--- config.mk ---
export PLATFORM = ihp-sg13g2
export DESIGN_NAME = rr_reg_arbiter
export DESIGN_NICKNAME = d
export VERILOG_FILES = /design/src/rtl/rr_reg_arbiter.sv
export SDC_FILE = /design/constraint.sdc
export NUM_CORES = 1
export LEC_CHECK = 0
export BUFFER_PORTS_ARGS = -buffer_cell sg13g2_buf_2
export CORE_UTILIZATION = 40
export DETAILED_ROUTE_END_ITERATION = 10
export PLACE_DENSITY_LB_ADDON = 0.1
export REMOVE_ABC_BUFFERS = 1
export SLEW_MARGIN = 30
export SYNTH_ARGS = -nofsm -noshare
export SYNTH_HDL_FRONTEND = slang
export SYNTH_SLANG_ARGS = --single-unit
--- constraint.sdc ---
create_clock -name clk -period 3.1 [get_ports clk]
set_clock_uncertainty 0.1 [all_clocks]
set_input_delay 0.465 -clock clk [delete_from_list [all_inputs] [get_ports clk]]
set_output_delay 0.465 -clock clk [all_outputs]
set_load 0.005 [all_outputs]
--- src/rtl/rr_reg_arbiter.sv ---
// ============================================================================
// Module      : rr_reg_arbiter
// Description : Round-robin arbiter sequencing writes from N_REQ requesters
//               into one shared WIDTH-bit register. Optional grant locking
//               is enabled by defining RR_REG_ARBITER_LOCK_EN.
// Revision    : 1.0 - initial release
// ============================================================================
`default_nettype none

module rr_reg_arbiter #(
    parameter int N_REQ = 4,
    parameter int WIDTH = 8,
    parameter int SRC_W = $clog2(N_REQ)
) (
    input  logic                   clk,
    input  logic                   reset,
    input  logic                   en,
    input  logic [N_REQ-1:0]       req_valid,
    input  logic [N_REQ*WIDTH-1:0] req_data,
    input  logic [N_REQ-1:0]       req_lock,
    output logic [N_REQ-1:0]       req_ready,
    output logic [WIDTH-1:0]       q,
    output logic [SRC_W-1:0]       q_src,
    output logic                   q_upd,
    output logic                   busy
);

    localparam logic [SRC_W-1:0] c_LAST = SRC_W'(N_REQ - 1);

    logic [SRC_W-1:0] r_rr_ptr;
    logic [WIDTH-1:0] r_q;
    logic [SRC_W-1:0] r_q_src;
    logic             r_q_upd;

    logic             w_found;
    logic [SRC_W-1:0] w_gidx;
    logic [SRC_W-1:0] w_gidx_inc;
    logic [N_REQ-1:0] w_ready;
    logic             w_xfer;
    logic [SRC_W:0]   v_sum;
    logic [SRC_W-1:0] v_cand;

`ifdef RR_REG_ARBITER_LOCK_EN
    localparam logic [0:0] c_IDLE   = 1'b0;
    localparam logic [0:0] c_LOCKED = 1'b1;

    logic [0:0]       r_state;
    logic [SRC_W-1:0] r_owner;
`else
    logic w_unused_lock;
    assign w_unused_lock = ^req_lock;
`endif

    // First valid index at or after r_rr_ptr, wrapping modulo N_REQ
    always_comb begin
        w_found = 1'b0;
        w_gidx  = '0;
        v_sum   = '0;
        v_cand  = '0;
        for (int k = 0; k < N_REQ; k++) begin
            v_sum = {1'b0, r_rr_ptr} + (SRC_W+1)'(k);
            if (v_sum >= (SRC_W+1)'(N_REQ))
                v_sum = v_sum - (SRC_W+1)'(N_REQ);
            v_cand = v_sum[SRC_W-1:0];
            if (!w_found && req_valid[v_cand]) begin
                w_found = 1'b1;
                w_gidx  = v_cand;
            end
        end
`ifdef RR_REG_ARBITER_LOCK_EN
        if (r_state == c_LOCKED) begin
            w_found = req_valid[r_owner];
            w_gidx  = r_owner;
        end
`endif
    end

    always_comb begin
        w_ready = '0;
        if (en && !reset && w_found)
            w_ready[w_gidx] = 1'b1;
    end

    assign w_xfer     = en && !reset && w_found;
    assign w_gidx_inc = (w_gidx == c_LAST) ? '0 : w_gidx + 1'b1;

    always_ff @(posedge clk) begin
        if (reset) begin
            r_rr_ptr <= '0;
            r_q      <= '0;
            r_q_src  <= '0;
            r_q_upd  <= 1'b0;
        end else if (w_xfer) begin
            r_q     <= req_data[w_gidx*WIDTH +: WIDTH];
            r_q_src <= w_gidx;
            r_q_upd <= 1'b1;
`ifdef RR_REG_ARBITER_LOCK_EN
            // Pointer is frozen while locked; it moves on when the owner releases
            if (!req_lock[w_gidx])
                r_rr_ptr <= w_gidx_inc;
`else
            r_rr_ptr <= w_gidx_inc;
`endif
        end else begin
            r_q_upd <= 1'b0;
        end
    end

`ifdef RR_REG_ARBITER_LOCK_EN
    always_ff @(posedge clk) begin
        if (reset) begin
            r_state <= c_IDLE;
            r_owner <= '0;
        end else if (w_xfer) begin
            if (req_lock[w_gidx]) begin
                r_state <= c_LOCKED;
                r_owner <= w_gidx;
            end else begin
                r_state <= c_IDLE;
            end
        end
    end

    assign busy = (r_state == c_LOCKED);
`else
    assign busy = 1'b0;
`endif

    assign req_ready = w_ready;
    assign q         = r_q;
    assign q_src     = r_q_src;
    assign q_upd     = r_q_upd;

endmodule

`default_nettype wire

Word-level counts from Yosys, hierarchy flattened
Cells that the tools add are included.

operators by class
  add/sub/neg operators = 8
  magnitude comparators = 10
  equality and inequality tests = 1
  shifts and indexed selects = 1
  multiplexer cells = 25
  reduce and logical (&&, ||, !) cells = 10

operators with widths
  kind                                                                                  number
  32-bit by 6-bit indexed part select with 8-bit output                                 1
  2-bit 2-to-1 mux                                                                      9
  2-bit by 3-bit less-than comparator with 1-bit output (second input constant)         5
  1-bit 2-to-1 mux                                                                      10
  3-bit greater-or-equal comparator (second input constant)                             3
  1-bit binary-select mux with 2-bit select                                             4
  2-bit by 1-bit subtractor with 2-bit output (second input constant)                   4
  2-bit by 2-bit adder with 3-bit output (second input constant)                        2
  1-bit logical AND                                                                     6
  1-bit logical NOT                                                                     4
  4-bit 2-to-1 mux                                                                      1
  2-bit by 1-bit adder with 3-bit output (second input constant)                        1
  2-bit by 3-bit greater-or-equal comparator with 1-bit output (second input constant)  1
  2-bit by 1-bit adder with 2-bit output (second input constant)                        1
  1-bit demux with 2-bit select                                                         1
  2-bit equality test (second input constant)                                           1
  2-bit by 1-bit greater-or-equal comparator with 1-bit output (second input constant)  1

storage, ports and cells
  bits in registers = 13
  output and inout port bits = 16

Longest topological paths before layout
Gate-level depths: netlist (run 1).

  depth in word-level cells = 19
  gate-level depth with buffers = 7
  gate-level depth less buffers = 5

Least setup slack after synthesis (run 1)
No wires, ideal clock.

  kind = input port to output port
  from = in req_valid[0]
  to = out req_ready[1]
  arrival = 1.100 ns
  required time = 2.535 ns
  setup slack = 1.435 ns
  stages on the path = 5
  cell sequence = nor2b_1 -> or3_1 -> a221oi_1 -> buf_4 -> nor2b_1

on the way
  word-level cells in the longest chain between the ends = 17

RTL lines
  item                                                                                                                                                         line  source
  from (decl)                                                                                                                                                  18    input logic [N_REQ-1:0] req_valid,
  1-bit binary-select mux with 2-bit select                                                                                                                    65    if (!w_found && req_valid[v_cand]) begin
  1-bit 2-to-1 mux (not written as such)                                                                                                                       65
  1-bit 2-to-1 mux                                                                                                                                             65
  1-bit logical NOT                                                                                                                                            65
  1-bit logical AND                                                                                                                                            65
  1-bit 2-to-1 mux                                                                                                                                             65
  1-bit logical NOT                                                                                                                                            65
  1-bit logical AND                                                                                                                                            65
  1-bit 2-to-1 mux                                                                                                                                             65
  1-bit logical NOT                                                                                                                                            65
  1-bit logical AND                                                                                                                                            65
  2-bit 2-to-1 mux                                                                                                                                             65
  2-bit by 3-bit less-than comparator with 1-bit output (not written as such) or 2-bit by 1-bit greater-or-equal comparator with 1-bit output (tied branches)  81    w_ready[w_gidx] = 1'b1;
  1-bit logical AND (not written as such)                                                                                                                      81
  1-bit 2-to-1 mux (not written as such)                                                                                                                       81
  1-bit demux with 2-bit select                                                                                                                                81
  4-bit 2-to-1 mux *                                                                                                                                           80    if (en && !reset && w_found)
  to (decl)                                                                                                                                                    21    output logic [N_REQ-1:0] req_ready,

Mark *: on every way between the ends. The rest lies on a longest branch, timed or not. The select of a mux whose other input is x is not followed.

Worst setup path in the final report (run 1)
  from = in reset
  to = out req_ready[2]

on the way
  word-level cells in the longest chain between the ends = 4

RTL lines
  item                             line  source
  from (decl)                      16    input logic reset,
  1-bit logical NOT                80
  1-bit logical AND (2 in series)  80
  4-bit 2-to-1 mux                 80

No other way between the ends.

==> results by group, run 1 <==
Status
  • Status: finished, final reports clean

Die
  • Core area: 0.00477 mm2
  • Die width: 105 um
  • IO Pins: 59
  • Initial Util: 41.6%
  • Die Span Y: 105 um
  • Die ar.: 0.0111 mm2
  • Tap cells: 0
  • FP Rows: 18

Routing
  • WL Metal2: 2470 um
  • Drt first pass iters: 4
  • Per-cell routed wire length: 22.6 um
  • Metal4 WL: 129 um
  • Initial DRC Count: 68
  • Detailed Route WL: 4880 um
  • Via count: 1,203
  • DR vias/cell: 5.57
  • Antenna-violating nets left: 0
  • Metal3 WL post-DR: 2290 um
  • DRC: 0

Synthesis
  • Sequential fraction of the synthesis area: 32.1%
  • Syn_area_per_cell: 13.5 um2
  • Library cells used by synthesis: 27
  • Synth top area cells: dfrbpq_1 (32%), nand3_1 (8.2%), o21ai_1 (8.2%), a221oi_1 (8.0%), a21oi_1 (5.5%)
  • Cells after Synth: 147
  • Area leader, netlist: dfrbpq_1
  • Synth top area share: 32.1%
  • Post-synthesis cell area: 0.00198 mm2
  • YS warnings: 1
  • FF+latch count, synth: 13

CTS
  • Setup bufs post-CTS: 0
  • CTS resizes: 0
  • TritonCTS Sinks: 13
  • CTS buffer count: 3
  • Root buffer cell: buf_4
  • CTS HTree Levels: 1
  • Worst-Skew Late Latency: 170 ps
  • CTS tree: done
  • CTS Hold Bufs: 0
  • Clock transition at the registers of the reported paths: 50 ps
  • Clock buffer depth: 2

Global route
  • GRT overflow: 0
  • Largest net degree at the start of global routing: 9
  • Number of global-route vias before repair: 1,266
  • Gr usage total: 6.44%
  • First-pass GRT wire length: 7830 um
  • Initial antenna violation count: 0

Finish
  • Nets: 260
  • Area of the multi-input gates: 0.00108 mm2
  • Final Util: 52.8%
  • Area Growth Syn to Fin: 26.9%
  • Layout cell share with drive strength beyond 1: 27.3%
  • Inserted Diodes: 0
  • Filler cell count: 316
  • Area occupied by registers: 637 um2

Worst setup path
  • Slowest-stage cell, CP: nand3_1
  • Worst r2r dst: q[7]
  • CP startpoint kind: input port
  • Worst EP arrival: 1420 ps
  • Worst path required time: 2530 ps
  • Setup crit end kind: primary output
  • Max incr delay on CP: 250 ps
  • FF-to-FF setup slack: 1630 ps
  • CP Max Fanout: 7
  • Crit path capture: req_ready[2]
  • Crit path kind: input port to primary output
  • Reg2reg start: r_rr_ptr[1]
  • CP Launch Point: reset
  • Critical path cell sequence: buf_2, inv_1, nand3_1, buf_1, inv_1, nand2b_1, nor3_1, buf_2
  • Reg2reg path depth: 7

Timing
  • Setup TNS: 0 ps
  • Max-fanout violation count: 0
  • RSZ-0062 raised after global routing: false
  • Final Hold Fails: 0
  • Max Clk Rate: 0.504 GHz
  • Final setup vio count: 0
  • Final period utilization: 64.0%
  • Crit path time final: 1980 ps
  • Rel. slew slack: 90.1%
  • Fin. max-slew vios: 0
  • Tightest Pin Transition: 248 ps

Pwr
  • Leak: 148 nW
  • Power Dens Cells: 170 mW/mm2
  • Peak VDD IR: 0.000810 V

Placement
  • Hpwl dp: 4160 um
  • Port-buffer cells: 53
  • RD Place Congestion: 0.557

Min path
  • Hold Path Class: flop to flop

Flow run
  • # Max-Cap Violations: 0
## flip-flops by register name (all words and copies together), names as in the netlist
signal,count
q_upd,1
q_src,2
r_rr_ptr,2
q,8
## layer usage
layer | up-vias | track usage (%) | part of all wire, %
Metal1 | 658 | - | -
Metal4 | 0 | 0.221 | 2.6
Metal5 | - | 0 | 0
Metal3 | 22 | 10.3 | 47
Metal2 | 523 | 16.0 | 51
## report_power, final
part,switching (W),internal (W)
registers,0.00000672,0.000247
clock network,0.0000353,0.0000367
logic,0.0000549,0.0000471
## cell families (layout without fill, tap and decap cells)
family	after synthesis	count (layout)	share of synthesized area (%)
AOI/OAI and AO/OA	44	44	23.6
xor gates and xnor gates	1	1	0.731
buffers and inverters	27	84	12.8
DFF	13	13	32.1
other	2	14	0.731
and+or+nand+nor	60	60	30.1
## synth_stat cells
cell,instances
a21oi_1,12
a21oi_2,1
a221oi_1,11
a22oi_1,2
and2_1,4
and3_1,8
buf_1,4
buf_2,2
buf_4,2
buf_8,4
dfrbpq_1,13
inv_1,14
inv_2,1
nand2_1,7
nand2_2,1
nand2b_1,4
nand3_1,18
nand3b_1,8
nor2_1,2
nor2b_1,5
nor3_1,1
o21ai_1,18
or3_1,1
or4_1,1
tiehi,1
tielo,1
xnor2_1,1
## final cells by class
cell class | count | share of cell area (%)
Clock buffer | 3 | 1.73
Timing Repair Buffer | 65 | 22.6
Tie cell | 14 | 4.03
Multi-Input combinational cell | 105 | 42.9
Sequential cell | 13 | 25.3
Inverter | 15 | 3.31
Clock inverter | 1 | 0.216
## cells in the final DEF (no fill, tap or decap)
cell type and count:
buf_2 53, nand3_1 18, o21ai_1 18, inv_1 15
dfrbpq_1 13, tiehi 13, a21oi_1 12, buf_1 12
a221oi_1 11, and3_1 8, nand3b_1 8, nand2_1 7
nor2b_1 5, nand2b_1 4, and2_1 4, buf_4 3
a22oi_1 2, nor2_1 2, a21oi_2 1, inv_2 1
or3_1 1, or4_1 1, nor3_1 1, nand2_2 1
xnor2_1 1, tielo 1
## worst min path at each step
stage	from	end	slack, ps	cells after the start
after floorplan	q_src[0]	q_src[0]	180	2
after detailed placement	q_src[0]	q_src[0]	190	2
after global placement	q_src[0]	q_src[0]	180	2
final	q_src[1]	q_src[1]	200	2
after CTS	q_src[0]	q_src[0]	200	2
after global routing	q_src[0]	q_src[0]	230	2
## worst max-delay path: cells and delay by family
family,cells,cell delay [ps]
buf+inv,5,530
simple gates,3,410
## per-stage QoR
stage	setup slack, ps	power [W]	std cells	hold WS, ps	instance area [um2]
after floorplan	1120	0.000310	147	179	1900
after global placement	1150	0.000355	212	183	2470
after detailed placement	1110	0.000358	212	188	2470
after CTS	1110	0.000432	216	203	2520
after global routing	1040	0.000451	216	233	2520
final	1120	0.000428	216	197	2520
No activity file was read; power rests on OpenSTA's default activity.
==> run 2, diff against run 1 <==
--- a/config.mk
+++ b/config.mk
@@ -5,6 +5,7 @@
 export SDC_FILE = /design/constraint.sdc
 export NUM_CORES = 1
 export LEC_CHECK = 0
+export ABC_AREA = 1
 export BUFFER_PORTS_ARGS = -buffer_cell sg13g2_buf_2
 export CORE_UTILIZATION = 40
 export DETAILED_ROUTE_END_ITERATION = 10
==> constraint.sdc (replaced) <==
create_clock -name clk -period 1.8 [get_ports clk]
set_clock_uncertainty 0.1 [all_clocks]
set_input_delay 0.27 -clock clk [delete_from_list [all_inputs] [get_ports clk]]
set_output_delay 0.27 -clock clk [all_outputs]
set_load 0.005 [all_outputs]
==> results by group, run 2 <==
Global route
  • Largest net degree at the start of global routing: 9 (unchanged)
  • GRT busiest layer: Metal2 (unchanged)
  • Metal4 usage: 0% (was 0.221%)
  • Metal3 usage: 9.29% (was 10.3%)
  • Initial antenna violation count: 0 (unchanged)
  • GRT overflow: 0 (unchanged)
  • Number of global-route vias before repair: 1,347 (was 1,266)
  • Metal2 usage: 14.7% (was 16.0%)
  • First-pass GRT wire length: 7860 um (was 7830 um)
  • Gr usage total: 5.81% (was 6.44%)

Pwr
  • Gate power share: 58.3% (was 23.8%)
  • Peak VDD IR: 0.0100 V (was 0.000810 V)
  • Leak: 133 nW (was 148 nW)
  • Internal Power: 0.000953 W (was 0.000331 W)
  • Power Dens Cells: 526 mW/mm2 (was 170 mW/mm2)
  • Clk network pwr share: 8.6% (was 16.9%)
  • Switching share of power: 38.7% (was 22.7%)
  • Flop pwr share: 33.1% (was 59.3%)
  • Net Switching: 0.000602 W (was 0.0000969 W)

Synthesis
  • Largest family of logic cells by synthesized area: simple AND/OR/NAND/NOR gates (unchanged)
  • Syn_area_per_cell: 11.2 um2 (was 13.5 um2)
  • Synth top area cells: dfrbpq_1 (30%), nand2_1 (21%), nor2_1 (9.9%), nor3_2 (6.1%), nand3_1 (5.5%) (was dfrbpq_1 (32%), nand3_1 (8.2%), o21ai_1 (8.2%), a221oi_1 (8.0%), a21oi_1 (5.5%))
  • Top FF cell, synth: dfrbpq_1 (unchanged)
  • YS warnings: 1 (unchanged)
  • Library cells used by synthesis: 22 (was 27)
  • Post-synthesis cell area: 0.00213 mm2 (was 0.00198 mm2)
  • FF+latch count, synth: 13 (unchanged)
  • Cells after Synth: 191 (was 147)
  • Synth top area share: 29.9% (was 32.1%)
  • Post-synthesis xor/xnor area fraction: 1.36% (was 0.731%)
  • Simple logic cell fraction of the synthesized area: 54.6% (was 30.1%)
  • Sequential fraction of the synthesis area: 29.9% (was 32.1%)
  • Top post-synthesis cells by count: nand2_1 (63), nor2_1 (29), inv_1 (20) (was nand3_1 (18), o21ai_1 (18), inv_1 (14))
  • Area leader, netlist: dfrbpq_1 (unchanged)
  • Compound-Gate Fraction of Synth Area: 3.40% (was 23.6%)
  • Post-synthesis mux area share: 0% (unchanged)
  • Most numerous cell in the Yosys netlist: nand2_1

Finish
  • Most common cell after layout, fill and taps aside: nand2_1 (was buf_2)
  • Inserted Diodes: 0 (unchanged)
  • Post-route cell area: 0.00296 mm2 (was 0.00252 mm2)
  • Nets: 329 (was 260)
  • Largest register FFs: 8 (unchanged)
  • Layout cell share with drive strength beyond 1: 30.5% (was 27.3%)
  • Area Growth Syn to Fin: 38.7% (was 26.9%)
  • Commonest non-fill, non-tap cells in the layout: nand2_1 (62), buf_2 (55), buf_1 (27) (was buf_2 (53), nand3_1 (18), o21ai_1 (18))

Timing
  • Final Hold Fails: 0 (unchanged)
  • Max Clk Rate: 0.583 GHz
  • Setup slack after layout: 85.5 ps (was 1120 ps)
  • Final setup vio count: 0 (unchanged)
  • Fin. max-slew vios: 0 (unchanged)
  • Rel. slew slack: 91.7% (was 90.1%)
  • Tightest Pin Transition: 207 ps (was 248 ps)
  • RSZ-0062 raised after global routing: true (was false)
  • Final period utilization: 95.2%
  • Crit path time final: 1710 ps
  • Max-fanout violation count: 0 (unchanged)

Die
  • Initial Util: 43.2% (was 41.6%)
  • Die Span Y: 108 um (was 105 um)
  • IO Pins: 59 (unchanged)
  • Core area: 0.00493 mm2 (was 0.00477 mm2)
  • FP Rows: 18 (unchanged)
  • Die width: 108 um (was 105 um)
  • Tap cells: 0 (unchanged)
  • Die ar.: 0.0117 mm2 (was 0.0111 mm2)

Routing
  • Per-cell routed wire length: 17.8 um (was 22.6 um)
  • Via count: 1,328 (was 1,203)
  • Detailed Route WL: 5090 um (was 4880 um)
  • Initial DRC Count: 72 (was 68)
  • Antenna-violating nets left: 0 (unchanged)
  • DR vias/cell: 4.66 (was 5.57)
  • DRC: 0 (unchanged)
  • Drt first pass iters: 4 (unchanged)

CTS
  • CTS Hold Bufs: 0 (unchanged)
  • CTS HTree Levels: 1 (unchanged)
  • Worst-Skew Late Latency: 180 ps (was 170 ps)
  • CTS buffer count: 3 (unchanged)
  • Root buffer cell: buf_4 (unchanged)
  • CTS tree: done (unchanged)
  • Clock transition at the registers of the reported paths: 60 ps (was 50 ps)
  • TritonCTS Sinks: 13 (unchanged)
  • Clock buffer depth: 2 (unchanged)

Worst setup path
  • FF-to-FF setup slack: 130 ps (was 1630 ps)
  • Max incr delay on CP: 240 ps (was 250 ps)
  • Worst path required time: 1430 ps (was 2530 ps)
  • Critical path cell sequence: buf_2, buf_1, nand2_1, nand2_1, nor2_1, nor2_2, nand2_1, nand3_1, buf_1, nand3_1, nor2_1, buf_2 (was buf_2, inv_1, nand3_1, buf_1, inv_1, nand2b_1, nor3_1, buf_2)
  • CP startpoint kind: flop (was input port)
  • Crit path kind: flop to primary output (was input port to primary output)
  • Worst EP arrival: 1340 ps (was 1420 ps)
  • Slowest-stage cell, CP: dfrbpq_2 (was nand3_1)
  • Most common cell on crit path: nand2_1
  • CP Max Fanout: 7 (unchanged)
  • Setup crit end kind: primary output (unchanged)

Placement
  • RD Place Congestion: 0.565 (was 0.557)
  • Dpl cell area: 0.00272 mm2 (was 0.00247 mm2)
  • Port-buffer cells: 53 (unchanged)
  • Post-place setup slack: 77.4 ps (was 1110 ps)
  • Hpwl dp: 4000 um (was 4160 um)

Status
  • Status: finished, final reports clean (unchanged)

Min path
  • Hold Path Class: input port to flop (was flop to flop)

Flow run
  • # Max-Cap Violations: 0 (unchanged)
==> run 2: kinds of logic after synthesis <==
| family | count (synthesis) |
|---|---|
| XOR/XNOR | 2 |
| other | 2 |
| flip-flops | 13 |
| buffers and inverters | 28 |
| AO/OA/AOI/OAI | 8 |
| AND/OR/NAND/NOR | 138 |
==> run 2: final cells by class <==
type	instances	area [um2]
fillers	315	1970
multi-input cells	148	1290
repair buffers	85	766
flip-flops and latches	13	639
inverters	21	116
tie cells	14	102
clock buffers	3	43.5
clock inverters	1	5.44
==> run 2: worst paths after layout <==
check / startpoint / end / cells after the start
min reg2reg: q[6] / q[6] / 2
max: r_rr_ptr[0] / req_ready[1] / 12
max reg2reg: r_rr_ptr[0] / q[1] / 13
min: reset / r_rr_ptr[1] / 2
==> run 2: stage by stage <==
stage	total power [W]	util, %	instances	setup TNS (ps)	hold WS [ps]
floorplan	0.00101	-	196	0	179
global placement	0.00130	55.2	263	0	184
detailed placement	0.00130	55.2	263	0	187
CTS	0.00144	56.3	267	0	113
global route	0.00170	60.0	285	-155	117
finish	0.00155	60.0	285	0	115
==> run 2: critical path, delay by kind of cell, from the launching register on <==
family,cells,cell delay [ps]
DFF,1,240
and+or+nand+nor,8,550
buffers and inverters,4,380
==> run 2: power by group through the flow <==
| stage | clock network (W) | logic (W) | registers [W] |
|---|---|---|---|
| final | 0.000134 | 0.000907 | 0.000514 |
| after global routing | 0.000150 | 0.00103 | 0.000520 |
| after CTS | 0.000139 | 0.000784 | 0.000515 |
| after detailed placement | 0 | 0.000778 | 0.000520 |
| after global placement | 0 | 0.000778 | 0.000519 |
| after floorplan | 0 | 0.000491 | 0.000520 |
==> run 2: timing repair <==
item / in CTS / in global routing
pin swaps: 0 / 4
gates resized for setup: 2 / 10
endpoints found under the setup margin: 4 / 10
cloned: 0 / 0
setup buffers: 0 / 18
==> run 2: metal layers <==
metal   up-vias  part of all wire (%)  wire (um)
Metal5        -                     0          0
Metal4        0                   1.0         51
Metal3       14                    43       2180
Metal2      544                    56       2850
Metal1      770                     -          -
